[src/rtl/tl_pkg.sv]
// Shared encodings and helpers for the traffic-light phase controller.
package tl_pkg;

  localparam int unsigned TL_DW   = 7;
  localparam int unsigned STATE_W = 3;
  localparam int unsigned LIGHT_W = 3;

  typedef enum logic [STATE_W-1:0] {
    NS_GREEN  = 3'd0,
    NS_YELLOW = 3'd1,
    EW_GREEN  = 3'd2,
    EW_YELLOW = 3'd3,
    ALL_RED   = 3'd4
  } tl_state_e;

  // One-hot lamp codes, bit order {red, yellow, green}
  localparam logic [LIGHT_W-1:0] LIGHT_GREEN  = 3'b001;
  localparam logic [LIGHT_W-1:0] LIGHT_YELLOW = 3'b010;
  localparam logic [LIGHT_W-1:0] LIGHT_RED    = 3'b100;

  // A zero-length phase would never expire, so it is treated as one cycle
  function automatic int unsigned dur_clamp(input int unsigned d);
    return (d == 0) ? 1 : d;
  endfunction

endpackage

[src/rtl/tl_phase_timer.sv]
// Loadable down-counter that saturates at zero, with a registered zero flag.
module tl_phase_timer #(
  parameter int unsigned DW      = 7,
  parameter int unsigned RST_VAL = 0
) (
  input  logic          clk,
  input  logic          rst_n,
  input  logic          load_i,
  input  logic [DW-1:0] load_val_i,
  output logic [DW-1:0] value_o,
  output logic          zero_o
);

  logic [DW-1:0] value_q, value_d;
  logic          zero_q, zero_d;

  // Load takes priority; otherwise count down and hold at zero
  always_comb begin
    value_d = value_q;
    if (load_i) begin
      value_d = load_val_i;
    end else if (value_q != '0) begin
      value_d = value_q - DW'(1);
    end
    zero_d = (value_d == '0);
  end

  // Counter and zero flag registers
  always_ff @(posedge clk or negedge rst_n) begin
    if (!rst_n) begin
      value_q <= DW'(RST_VAL);
      zero_q  <= (DW'(RST_VAL) == '0);
    end else begin
      value_q <= value_d;
      zero_q  <= zero_d;
    end
  end

  assign value_o = value_q;
  assign zero_o  = zero_q;

endmodule

[src/rtl/tl_phase_ctrl.sv]
// Intersection phase sequencer: light phases, pedestrian walk, emergency
// all-red override and boundary-applied duration reconfiguration.
module tl_phase_ctrl
  import tl_pkg::*;
#(
  parameter int unsigned DW       = TL_DW,
  parameter int unsigned GREEN_NS = 40,
  parameter int unsigned GREEN_EW = 20,
  parameter int unsigned YELLOW   = 5
) (
  input  logic               clk,
  input  logic               rst_n,
  input  logic               ped_req_ns,
  input  logic               ped_req_ew,
  input  logic               emerg,
  input  logic               cfg_valid,
  output logic               cfg_ready,
  input  logic [DW-1:0]      cfg_green_ns,
  input  logic [DW-1:0]      cfg_green_ew,
  input  logic [DW-1:0]      cfg_yellow,
  output logic [STATE_W-1:0] state,
  output logic [DW-1:0]      remain,
  output logic [LIGHT_W-1:0] ns_light,
  output logic [LIGHT_W-1:0] ew_light,
  output logic               walk_ns,
  output logic               walk_ew,
  output logic               cycle_done
);

  localparam int unsigned RST_REMAIN = dur_clamp(GREEN_NS) - 32'd1;

  tl_state_e            state_q, state_d;
  logic                 boundary;
  logic                 entering;
  logic                 xfer;

  logic [DW-1:0]        act_gns_q, act_gns_d, act_gew_q, act_gew_d, act_yel_q, act_yel_d;
  logic [DW-1:0]        shd_gns_q, shd_gns_d, shd_gew_q, shd_gew_d, shd_yel_q, shd_yel_d;
  logic                 shd_valid_q, shd_valid_d;
  logic                 cfg_ready_q, cfg_ready_d;
  logic                 pend_ns_q, pend_ns_d, pend_ew_q, pend_ew_d;
  logic                 walk_ns_q, walk_ns_d, walk_ew_q, walk_ew_d;
  logic                 cycle_done_q, cycle_done_d;
  logic [LIGHT_W-1:0]   ns_light_q, ns_light_d, ew_light_q, ew_light_d;

  logic                 tmr_load;
  logic [DW-1:0]        tmr_val;
  logic [DW-1:0]        tmr_value;
  logic                 tmr_zero;

  // Timer reload value for a duration: clamp then subtract one
  function automatic logic [DW-1:0] load_of(input logic [DW-1:0] d);
    return DW'(dur_clamp(32'(d)) - 32'd1);
  endfunction

  tl_phase_timer #(
    .DW      (DW),
    .RST_VAL (RST_REMAIN)
  ) u_timer (
    .clk        (clk),
    .rst_n      (rst_n),
    .load_i     (tmr_load),
    .load_val_i (tmr_val),
    .value_o    (tmr_value),
    .zero_o     (tmr_zero)
  );

  // Phase state register
  always_ff @(posedge clk or negedge rst_n) begin
    if (!rst_n) state_q <= NS_GREEN;
    else        state_q <= state_d;
  end

  // Phase sequencing, emergency override and boundary detection
  always_comb begin
    state_d  = state_q;
    boundary = 1'b0;
    case (state_q)
      NS_GREEN:  if (emerg || tmr_zero) state_d = NS_YELLOW;
      NS_YELLOW: if (tmr_zero) state_d = emerg ? ALL_RED : EW_GREEN;
      EW_GREEN:  if (emerg || tmr_zero) state_d = EW_YELLOW;
      EW_YELLOW: begin
        if (tmr_zero) begin
          state_d  = emerg ? ALL_RED : NS_GREEN;
          boundary = !emerg;
        end
      end
      ALL_RED: begin
        if (!emerg) begin
          state_d  = NS_GREEN;
          boundary = 1'b1;
        end
      end
      default: state_d = NS_GREEN;
    endcase
  end

  // Config shadow/active, timer reload, pedestrian service and lamp decode
  always_comb begin
    xfer        = cfg_valid && cfg_ready_q;
    entering    = (state_d != state_q);

    act_gns_d   = act_gns_q;
    act_gew_d   = act_gew_q;
    act_yel_d   = act_yel_q;
    shd_gns_d   = shd_gns_q;
    shd_gew_d   = shd_gew_q;
    shd_yel_d   = shd_yel_q;
    shd_valid_d = shd_valid_q;
    cfg_ready_d = !shd_valid_q;

    if (boundary && shd_valid_q) begin
      act_gns_d   = shd_gns_q;
      act_gew_d   = shd_gew_q;
      act_yel_d   = shd_yel_q;
      shd_valid_d = 1'b0;
    end
    if (xfer) begin
      shd_gns_d   = cfg_green_ns;
      shd_gew_d   = cfg_green_ew;
      shd_yel_d   = cfg_yellow;
      shd_valid_d = 1'b1;
      cfg_ready_d = 1'b0;
    end

    tmr_load = entering || (state_q == ALL_RED);
    tmr_val  = '0;
    case (state_d)
      NS_GREEN:             tmr_val = load_of(act_gns_d);
      EW_GREEN:             tmr_val = load_of(act_gew_d);
      NS_YELLOW, EW_YELLOW: tmr_val = load_of(act_yel_d);
      default:              tmr_val = '0;
    endcase

    pend_ns_d = pend_ns_q || ped_req_ns;
    walk_ns_d = 1'b0;
    if (state_d == NS_GREEN) begin
      if (entering) begin
        walk_ns_d = pend_ns_q || ped_req_ns;
        pend_ns_d = 1'b0;
      end else begin
        walk_ns_d = walk_ns_q;
      end
    end

    pend_ew_d = pend_ew_q || ped_req_ew;
    walk_ew_d = 1'b0;
    if (state_d == EW_GREEN) begin
      if (entering) begin
        walk_ew_d = pend_ew_q || ped_req_ew;
        pend_ew_d = 1'b0;
      end else begin
        walk_ew_d = walk_ew_q;
      end
    end

    cycle_done_d = boundary;

    ns_light_d = LIGHT_RED;
    ew_light_d = LIGHT_RED;
    case (state_d)
      NS_GREEN:  ns_light_d = LIGHT_GREEN;
      NS_YELLOW: ns_light_d = LIGHT_YELLOW;
      EW_GREEN:  ew_light_d = LIGHT_GREEN;
      EW_YELLOW: ew_light_d = LIGHT_YELLOW;
      default: ;
    endcase
  end

  // Datapath and output registers
  always_ff @(posedge clk or negedge rst_n) begin
    if (!rst_n) begin
      act_gns_q    <= DW'(GREEN_NS);
      act_gew_q    <= DW'(GREEN_EW);
      act_yel_q    <= DW'(YELLOW);
      shd_gns_q    <= '0;
      shd_gew_q    <= '0;
      shd_yel_q    <= '0;
      shd_valid_q  <= 1'b0;
      cfg_ready_q  <= 1'b1;
      pend_ns_q    <= 1'b0;
      pend_ew_q    <= 1'b0;
      walk_ns_q    <= 1'b0;
      walk_ew_q    <= 1'b0;
      cycle_done_q <= 1'b0;
      ns_light_q   <= LIGHT_GREEN;
      ew_light_q   <= LIGHT_RED;
    end else begin
      act_gns_q    <= act_gns_d;
      act_gew_q    <= act_gew_d;
      act_yel_q    <= act_yel_d;
      shd_gns_q    <= shd_gns_d;
      shd_gew_q    <= shd_gew_d;
      shd_yel_q    <= shd_yel_d;
      shd_valid_q  <= shd_valid_d;
      cfg_ready_q  <= cfg_ready_d;
      pend_ns_q    <= pend_ns_d;
      pend_ew_q    <= pend_ew_d;
      walk_ns_q    <= walk_ns_d;
      walk_ew_q    <= walk_ew_d;
      cycle_done_q <= cycle_done_d;
      ns_light_q   <= ns_light_d;
      ew_light_q   <= ew_light_d;
    end
  end

  assign state      = state_q;
  assign remain     = tmr_value;
  assign ns_light   = ns_light_q;
  assign ew_light   = ew_light_q;
  assign walk_ns    = walk_ns_q;
  assign walk_ew    = walk_ew_q;
  assign cycle_done = cycle_done_q;
  assign cfg_ready  = cfg_ready_q;

endmodule

[config.mk]
export PLATFORM = ihp-sg13g2
export DESIGN_NAME = tl_phase_ctrl
export DESIGN_NICKNAME = d
export VERILOG_FILES = /design/src/rtl/tl_pkg.sv /design/src/rtl/tl_phase_timer.sv /design/src/rtl/tl_phase_ctrl.sv
export SDC_FILE = /design/constraint.sdc
export NUM_CORES = 1
export LEC_CHECK = 0
export ABC_AREA = 1
export BUFFER_PORTS_ARGS = -buffer_cell sg13g2_buf_2
export CORE_ASPECT_RATIO = 1.75
export CORE_MARGIN = 20
export CORE_UTILIZATION = 36
export DETAILED_ROUTE_END_ITERATION = 6
export GPL_TIMING_DRIVEN = 0
export SLEW_MARGIN = 5
export SYNTH_ARGS = -nofsm -noshare
export SYNTH_HDL_FRONTEND = slang
export SYNTH_SLANG_ARGS = --single-unit
[constraint.sdc]
create_clock -name clk -period 3.5 [get_ports clk]
set_input_delay 0.7 -clock clk [delete_from_list [all_inputs] [get_ports clk]]
set_output_delay 0.7 -clock clk [all_outputs]
set_load 0.005 [all_outputs]
==> flow_summary.yaml, run 1 <==
outcome:
  status: "finished, violations left"
  violations: "max-fanout violations"
clock_network:
  cts_tree: "done"
  cts_resized: 0
  clkTransAtPathRegs_ns: 0.03
  cts_setup_buffers: 0
  htreeDepth: 4
  numCtsBuffers: 17
  cts_max_path_buffers: 2
  root_buffer: "buf_8"
  clk_latency_ns: 0.29
  clock-sinks: 66
  holdBufCountCts: 0
routing:
  drt_iter0_drc: 134
  drc: 0
  vias: 2408
  post_drt_wl_per_cell_um: 24.2
  routed_via_density: 5.61
  first_pass_iters: 4
  wirelength_um: 10400
  ant_nets: 0
setup_path:
  crit_start: "emerg"
  reg2regPathDepth: 19
  rrSetupSlack_ns: 0.98
  r2r-start: "state[2]"
  endpoint_kind: "flop"
  r2r-end: "u_timer.zero_o"
  critical_path_arrival_ns: 2.88
  crit_path_start_kind: "primary input"
  path_class: "primary input to flop"
  crit_required_ns: 3.66
  cpMaxStageDelayCell: "nor3_2"
  crit_chain: "buf_2 -> nor2_1 -> nand3_1 -> nand2_2 -> buf_1 -> nand2_2 -> buf_4 -> buf_1 -> o21ai_1 -> nor2_1 -> nand3_1 -> nand2_1 -> nand2_1 -> nand3_1 -> nor3_2 -> nand4_1 -> a21oi_1 -> nand2_1 -> nor3_2"
  crit_path_max_incr_delay_ns: 0.20
  worstPathMaxFanout: 8
sta:
  rsz0062_at_grt: "false"
  whs_ns: 0.284
  worst_slack_ns: 0.784
  drv_fanout: 1
  hold_violations: 0
  skew_ns: 0.00393
  finalMaxSlewViolations: 0
  worst_pin_slew_ns: 0.334
  fmax_mhz: 368
  period_share_pct: 77.6
  finalCriticalPeriod_ns: 2.72
  setup_tns_ns: 0
  setup_viol: 0
  slew_headroom_pct: 86.7
floorplan:
  die_area_sq_um: 27100
  design.core.area_sq_um: 14800
  die_w_um: 133
  die_h_um: 203
  start_util_pct: 37.2
  rows: 42
  num_io_pins: 47
  n_tap_cell: 0
place:
  dpl_worst_slack_ns: 0.507
  portBuffers: 46
  place_hpwl_um: 8350
  place.gp.congestion: 0.473
  placed_cell_area_sq_um: 6050
power_and_ir_drop:
  switching_power_uw: 759
  pwr_density_cell_nw_per_um2: 462
  combPwrFrac_pct: 22.1
  pwr-share-clk_pct: 30.4
  cellLeakagePower_nw: 536
  internal-power_mw: 2.42
  seqPwrFrac_pct: 47.5
  p_sw_share_pct: 23.9
  ir_worst_vdd_mv: 5.18
layout:
  num-fill-cells: 894
  final_cell_mix: "74 x nand2_1, 66 x dfrbpq_1, 65 x inv_1, 49 x buf_2, 34 x nor2_1"
  final_common_cell: "nand2_1"
  drive_gt1_share_pct: 17.5
  syn2layout_area_growth_pct: 25.3
  antenna_cells: 0
  final_area_sq_um: 6880
  finalNetCount: 444
worst_hold_path:
  hold_start: "walk_ew"
  hold-path-cell-count: 2
  hold_class: "flop to flop"
  hold_end: "walk_ew"
global_routing:
  antenna_found_initial: 0
  grt.total_usage_pct: 5.65
  grt_pass1_wl_um: 16100
  grt_pass1_vias: 2437
  grt_max_degree: 17
  grt_overflow: 0
logic_synthesis:
  syn_area_sq_um: 5490
  synth_comb_area_leader: "simple AND/OR/NAND/NOR gates"
  synth_xor_area_share_pct: 0.529
  syn_area_per_cell_sq_um: 16.5
  yosys_warnings: 1
  yosys.area.top_type: "dfrbpq_1"
  synth_area_leaders: "dfrbpq_1 59%, nand2_1 9.8%, mux2_1 6.3%"
  synth_top_area_share_pct: 58.9
  yosys.area_share.simple_pct: 22.2
  ys_seq_area_share_pct: 58.9
  syn-instance-count: 332
  syn_nets: 359
  ys_ff_latch: 66
  synth_compound_area_share_pct: 5.55
  ys_types: 24
  synthMuxAreaShare_pct: 6.28
job:
  drv_cap: 0
==> sequential cells by signal (all words and copies together) (netlist names), 7 cells and up <==
signal and cells:
act_gew_q 7, act_gns_q 7, act_yel_q 7, shd_gew_q 7
shd_gns_q 7, shd_yel_q 7, u_timer.value_o 7
==> cells in the mapped netlist, drive strengths merged <==
cell and count:
and2 1, a221oi 1, a21oi 11, xnor2 2
a22oi 4, mux2 19, a21o 3, dfrbpq 66
nand2b 7, inv 53, nand2 77, nand3 28
o21ai 12, nand4 1, nor4 1, nor2 35
buf 8, nor3 3
==> kinds of logic after synthesis <==
kind of cell / Yosys count
AO/OA/AOI/OAI: 31
flip-flops: 66
AND/OR/NAND/NOR: 153
multiplexers: 19
buffers and inverters: 61
XOR/XNOR: 2
==> per-stage QoR <==
stage	std cells	util (%)	total power [mW]
final	429	46.5	3.18
after global routing	429	46.5	3.35
after CTS	429	46.5	3.21
after detailed placement	398	41.0	2.23
after global placement	378	40.0	2.19
after floorplan	332	-	1.98
==> layout make-up <==
| class | instances | area, sq um | area share [%] |
|---|---|---|---|
| buffer | 8 | 70.8 | 1.03 |
| clock buffer | 17 | 749 | 10.9 |
| clock inverter | 14 | 76.2 | 1.11 |
| inverter | 53 | 292 | 4.25 |
| multi-input combinational | 205 | 1900 | 27.6 |
| sequential | 66 | 3230 | 47.0 |
| timing repair buffer | 66 | 562 | 8.18 |
==> worst max-delay path by stage <==
stage,slack [ns],cells past startpoint,to
2_1_floorplan,1.23,16,u_timer.zero_o
3_3_place_gp,0.81,17,u_timer.zero_o
3_5_place_dp,0.51,19,u_timer.zero_o
4_1_cts,0.81,19,u_timer.zero_o
5_1_grt,0.54,19,u_timer.zero_o
6_report,0.78,19,u_timer.zero_o
==> power groups by stage <==
stage,clock network (mW),registers (mW),logic [mW]
2_1_floorplan,0,1.50,0.485
3_3_place_gp,0,1.51,0.674
3_5_place_dp,0,1.52,0.706
4_1_cts,0.983,1.51,0.711
5_1_grt,1.02,1.53,0.802
6_report,0.967,1.51,0.702
==> worst max-delay path, delay by kind of cell <==
family                 cells  cell delay, ns
buffers and inverters      4            0.51
AND/OR/NAND/NOR           13            1.34
AO/OA/AOI/OAI              2            0.32
==> per-layer routing <==
| layer | vias to the layer above | global-route usage, % | wire (um) |
|---|---|---|---|
| Metal2 | 1050 | 16.5 | 6300 |
| Metal3 | 67 | 6.99 | 3600 |
| Metal1 | 1289 | - | - |
| Metal4 | 2 | 0.327 | 468 |
| Metal5 | - | 0 | 1 |
No activity file was read; power rests on OpenSTA's default activity.
==> inputs of run 2 (changes only) <==
--- a/config.mk
+++ b/config.mk
@@ -5,7 +5,7 @@
 export SDC_FILE = /design/constraint.sdc
 export NUM_CORES = 1
 export LEC_CHECK = 0
-export ABC_AREA = 1
+export ABC_AREA = 0
 export BUFFER_PORTS_ARGS = -buffer_cell sg13g2_buf_2
 export CORE_ASPECT_RATIO = 1.75
 export CORE_MARGIN = 20
==> constraint.sdc (replaced) <==
create_clock -name clk -period 2.21 [get_ports clk]
set_input_delay 0.442 -clock clk [delete_from_list [all_inputs] [get_ports clk]]
set_output_delay 0.442 -clock clk [all_outputs]
set_load 0.005 [all_outputs]
==> run 2 against run 1 <==
  * The flow still finishes with violations (max-fanout violations)
  * Register-to-register slack lost 0.86 ns
  * Clock power grew 57%
  * Routed wire length grew 8.8%
  * Critical path depth shrank 4
  * Synthesized area grew 5.1%
  * Design area grew 5.3%
  * Flip-flop and latch count is the same
  * Sequential share of layout area shrank 2.4 points
  * Power grew 71%
  * Critical endpoint is now u_timer.value_o[5]
  * Highest routed layer is now Metal4
==> flow_summary.yaml, run 2 <==
outcome:
  status: "finished, violations left"
  violations: "max-fanout violations"
logic_synthesis:
  synth_top_area_share_pct: 56.0
  dominantRegCellSynth: "dfrbpq_1"
  yosys_warnings: 1
  yosys.area.top_type: "dfrbpq_1"
  ys_ff_latch: 66
  syn_nets: 327
  ys_types: 35
  syn_area_sq_um: 5770
  yosysMostFrequentCell: "dfrbpq_1"
  syn_area_per_cell_sq_um: 19.2
  syn-instance-count: 300
  yosys-top-cells-count: "66 x dfrbpq_1, 35 x mux2_1, 33 x o21ai_1, 26 x nand2_1, 18 x nor2_1"
  synth_area_leaders: "dfrbpq_1 56%, mux2_1 11%, o21ai_1 5.2%"
  ys_seq_area_share_pct: 56.0
floorplan:
  start_util_pct: 37.2
  rows: 43
  die_h_um: 207
  num_io_pins: 47
  die_w_um: 136
  design.core.area_sq_um: 15500
  die_area_sq_um: 28200
  n_tap_cell: 0
setup_path:
  crit_family: "buffers and inverters"
  critical_path_arrival_ns: 2.28
  endpoint_kind: "flop"
  crit_required_ns: 2.41
  crit_chain: "buf_8 -> buf_2 -> nor2b_2 -> a22oi_1 -> buf_4 -> buf_8 -> buf_2 -> nand2b_2 -> a221oi_1 -> o21ai_1 -> nand4_1 -> xnor2_1 -> o21ai_1 -> buf_1 -> inv_1"
  path_buf_inv: 7
  reg2regPathDepth: 15
  cpMaxStageDelayCell: "o21ai_1"
  r2r-end: "u_timer.value_o[5]"
  path_class: "flop to flop"
  crit_path_max_incr_delay_ns: 0.22
  rrSetupSlack_ns: 0.12
  crit_path_start_kind: "flop"
  worstPathMaxFanout: 8
  r2r-start: "state[1]"
  cp.depth: 15
routing:
  routed_via_density: 6.11
  drt_iter0_drc: 157
  post_drt_wl_per_cell_um: 27.7
  wirelength_um: 11300
  drc: 0
  ant_nets: 0
  vias: 2487
  first_pass_iters: 4
clock_network:
  clk_latency_ns: 0.31
  root_buffer: "buf_8"
  clkTransAtPathRegs_ns: 0.03
  holdBufCountCts: 0
  clock-sinks: 66
  cts_tree: "done"
  htreeDepth: 4
  numCtsBuffers: 17
  cts_max_path_buffers: 2
power_and_ir_drop:
  ir_worst_vdd_mv: 5.30
  pwr_density_cell_nw_per_um2: 749
  switching_power_mw: 1.36
  cellLeakagePower_nw: 563
  pwr-share-clk_pct: 28.1
  combPwrFrac_pct: 25.6
  internal-power_mw: 4.07
  seqPwrFrac_pct: 46.4
  p_sw_share_pct: 25.0
  power_mw: 5.43
global_routing:
  grt_pass1_vias: 2534
  antenna_found_initial: 0
  grt_pass1_wl_um: 17000
  grt_overflow: 0
  grt.total_usage_pct: 5.83
  grt_max_degree: 17
place:
  place.gp.congestion: 0.493
  dpl_worst_slack_ns: -0.190
  portBuffers: 46
  place_hpwl_um: 8800
sta:
  slew_headroom_pct: 88.7
  worst_pin_slew_ns: 0.282
  finalCriticalPeriod_ns: 2.09
  hold_violations: 0
  finalMaxSlewViolations: 0
  drv_fanout: 1
  period_share_pct: 94.5
  setup_viol: 0
  rsz0062_at_grt: "false"
  whs_ns: 0.292
  worst_slack_ns: 0.122
  fmax_mhz: 479
  skew_ns: 0.0253
layout:
  fin_util_pct: 46.7
  final_cell_mix: "66 x dfrbpq_1, 54 x buf_2, 35 x mux2_1, 33 x o21ai_1"
  drive_gt1_share_pct: 20.4
  finalNetCount: 422
  syn2layout_area_growth_pct: 25.6
  final_common_cell: "dfrbpq_1"
  antenna_cells: 0
worst_hold_path:
  hold_end: "act_gew_q[2]"
  hold_class: "flop to flop"
  hold_start: "shd_gew_q[2]"
  hold-path-cell-count: 1
job:
  drv_cap: 0
[run 2: changes by cell type in the layout (fill, tap and decap cells not counted), sizes merged, moves of 6 or more]
cell | previous run | this run
and2 | 1 | 7
buf | 91 | 106
inv | 67 | 31
mux2 | 19 | 35
nand2 | 77 | 26
nand3 | 28 | 3
nor2 | 35 | 19
nor2b | 0 | 10
nor3 | 3 | 9
o21ai | 12 | 33
or4 | 0 | 6
[run 2: stage by stage]
step	setup TNS, ns	instance area, sq um	cells
2_1_floorplan	0	5770	300
4_1_cts	0	7220	405
5_1_grt	0	7240	407
3_3_place_gp	0	6190	346
3_5_place_dp	-0.388	6340	367
6_report	0	7240	407
[run 2: cell type report]
class | count | area [sq um]
plain buffers | 13 | 145
clock inverters | 14 | 76.2
flip-flops and latches | 66 | 3230
clock buffers | 17 | 749
multi-input cells | 204 | 2300
fillers | 931 | 8280
repair buffers | 76 | 646
inverters | 17 | 92.5
[run 2: cell families after synthesis]
family	share of synthesized area (%)
AND/OR/NAND/NOR	16.3
flip-flops	56.0
AO/OA/AOI/OAI	10.4
multiplexers	11.7
XOR/XNOR	1.51
buffers and inverters	4.12
[run 2: metal layers]
| layer | track usage [%] | wire length [um] |
|---|---|---|
| Metal2 | 16.2 | 6200 |
| Metal3 | 7.96 | 4450 |
| Metal4 | 0.133 | 641 |
| Metal5 | 0 | 0 |
[run 2: worst max-delay path by stage]
stage,slack [ns],end,start
after global routing,0.02,u_timer.zero_o,state[1]
after floorplan,0.48,u_timer.zero_o,emerg
final,0.12,u_timer.value_o[5],state[1]
after detailed placement,-0.19,u_timer.zero_o,state[1]
after CTS,0.006,u_timer.zero_o,state[1]
after global placement,0.04,u_timer.zero_o,emerg
[run 2: power by group through the flow]
stage          registers, mW  clock network, mW  logic, mW
3_3_place_gp            2.53                  0       1.31
3_5_place_dp            2.53                  0       1.35
4_1_cts                 2.52               1.55       1.37
2_1_floorplan           2.44                  0       1.00
5_1_grt                 2.56               1.61       1.54
6_report                2.52               1.52       1.39
[run 2: what timing repair did]
| action | CTS | global route |
|---|---|---|
| setup buffers | 7 | 2 |
| setup endpoints to repair | 3 | 2 |
| resized for setup | 1 | 4 |
| gates cloned | 0 | 0 |
| pin swaps | 3 | 4 |
==> inputs of run 3 (changes only) <==
--- a/config.mk
+++ b/config.mk
@@ -12,7 +12,8 @@
 export CORE_UTILIZATION = 36
 export DETAILED_ROUTE_END_ITERATION = 6
 export GPL_TIMING_DRIVEN = 0
-export SLEW_MARGIN = 5
+export RECOVER_POWER = 100
+export SLEW_MARGIN = 0
 export SYNTH_ARGS = -nofsm -noshare
 export SYNTH_HDL_FRONTEND = slang
 export SYNTH_SLANG_ARGS = --single-unit
==> run 3 against run 2 <==
  * Largest power group unchanged
  * Via count increased by 1.3%
  * Register-to-register slack better by 0.02 ns
  * The flow still finishes with violations (max-fanout violations)
  * Clock skew about the same
  * Final cell count did not move
  * Die area stayed put
  * Flip-flop and latch count is the same
  * Power fell by 0.73%
  * Clock power hardly changed
  * Critical path type unchanged
  * First-iteration DRC count down 5.7%
  * Fmax grew 0.92%
==> flow_summary.yaml, run 3 (same netlist as run 2, synthesis figures left out) <==
place:
  portBuffers: 46
  dp.cells: 367
  place.gp.congestion: 0.493
  place_hpwl_um: 8800
job:
  drv_cap: 0
routing:
  vias: 2519
  post_drt_wl_per_cell_um: 27.7
  drt-metal2-wl_um: 6080
  first_pass_iters: 4
  metal3_length_um: 4490
  ant_nets: 0
  routed_via_density: 6.19
  drt_iter0_drc: 148
  drc: 0
  wirelength_um: 11300
  wl_metal4_um: 700
  highest_layer: "Metal4"
floorplan:
  die_h_um: 207
  start_util_pct: 37.2
  design.core.area_sq_um: 15500
  die_w_um: 136
  rows: 43
  n_tap_cell: 0
  die_area_sq_um: 28200
  num_io_pins: 47
sta:
  whs_ns: 0.292
  setup_viol: 0
  period_share_pct: 93.6
  rsz0062_at_grt: "false"
  worst_pin_slew_ns: 0.340
  slew_headroom_pct: 86.5
  skew_ns: 0.0256
  fmax_mhz: 483
  hold_violations: 0
  finalCriticalPeriod_ns: 2.07
  finalMaxSlewViolations: 0
  drv_fanout: 1
setup_path:
  endpoint_kind: "flop"
  crit_required_ns: 2.37
  worstPathMaxFanout: 8
  rrSetupSlack_ns: 0.14
  critical_path_arrival_ns: 2.23
  path_class: "flop to flop"
  crit_path_start_kind: "flop"
global_routing:
  grt_overflow: 0
  grt.total_usage_pct: 5.83
  grt_max_degree: 17
  grt_pass1_vias: 2534
  antenna_found_initial: 0
  grt_pass1_wl_um: 17000
clock_network:
  clk_latency_ns: 0.31
  clkTransAtPathRegs_ns: 0.03
  clock-sinks: 66
  cts_max_path_buffers: 2
  cts_tree: "done"
  numCtsBuffers: 17
  htreeDepth: 4
  root_buffer: "buf_8"
layout:
  regArea_sq_um: 3230
  fin_cells: 407
  multiInputGateArea_sq_um: 2290
  syn2layout_area_growth_pct: 24.7
  finalNetCount: 422
  drive_gt1_share_pct: 14.3
  antenna_cells: 0
  final_cell_mix: "66 x dfrbpq_1, 54 x buf_1, 35 x mux2_1, 33 x o21ai_1"
  num-fill-cells: 942
  final_common_cell: "dfrbpq_1"
outcome:
  status: "finished, violations left"
  violations: "max-fanout violations"
worst_hold_path:
  hold_class: "flop to flop"
power_and_ir_drop:
  ir_worst_vdd_mv: 4.17
  cellLeakagePower_nw: 563
  pwr-share-clk_pct: 28.3
  p_sw_share_pct: 25.0
  pwr_density_cell_nw_per_um2: 749
  power_mw: 5.39
  seqPwrFrac_pct: 46.6
  combPwrFrac_pct: 25.0
  switching_power_mw: 1.35
  internal-power_mw: 4.04
## run 3: power groups by stage
| stage | combinational (mW) | clock (mW) | sequential, mW |
|---|---|---|---|
| 6_report | 1.35 | 1.53 | 2.51 |
| 5_1_grt | 1.50 | 1.61 | 2.56 |
| 4_1_cts | 1.37 | 1.55 | 2.52 |
| 3_5_place_dp | 1.35 | 0 | 2.53 |
| 3_3_place_gp | 1.31 | 0 | 2.53 |
| 2_1_floorplan | 1.00 | 0 | 2.44 |
## run 3: layout make-up
class                      instances  area share [%]
timing repair buffer              76            8.45
clock buffer                      17            10.4
inverter                          17            1.29
clock inverter                    14            1.06
buffer                            13            1.97
multi-input combinational        204            31.9
sequential                        66            45.0
## run 3: path summary, 6_finish.rpt
check | cells after the start | end | startpoint
worst max register to register | 14 | u_timer.zero_o | state[1]
worst max-delay path | 14 | u_timer.zero_o | state[1]
worst min register to register | 1 | act_gew_q[2] | shd_gew_q[2]
worst min-delay path | 1 | act_gew_q[2] | shd_gew_q[2]
max in group asynchronous | 5 | act_yel_q[6] | rst_n
min in group asynchronous | 2 | walk_ns | rst_n
## run 3: worst max-delay path, cell delays in order (launching register included)
cell and delay, ns:
dfrbpq_1 0.19, buf_8 0.08, buf_2 0.11, nor2b_2 0.13, a22oi_1 0.08, buf_4 0.11, buf_8 0.08, buf_2 0.11
nand2b_2 0.16, a221oi_1 0.18, o21ai_1 0.16, and3_1 0.13, o21ai_1 0.13, nand4_1 0.16, nor4_2 0.12
## run 3: layer usage
layer,track usage [%],up-vias
Metal5,0,-
Metal4,0.133,0
Metal3,7.96,85
Metal2,16.2,1124
Metal1,-,1310
## run 3: stage by stage
step | setup TNS (ns) | area [sq um] | utilization, % | setup slack (ns)
global route | 0 | 7190 | 46.3 | 0.0155
finish | 0 | 7190 | 46.3 | 0.141
detailed placement | -0.388 | 6340 | 40.8 | -0.190
floorplan | 0 | 5770 | - | 0.484
CTS | 0 | 7220 | 46.5 | 0.00607
global placement | 0 | 6190 | 39.9 | 0.0407
## run 3: what timing repair did
item / in CTS / in global routing
pin swaps: 3 / 4
resized for setup: 1 / 4
setup buffers: 7 / 2
setup endpoints to repair: 3 / 2
hold buffers: 0 / 0
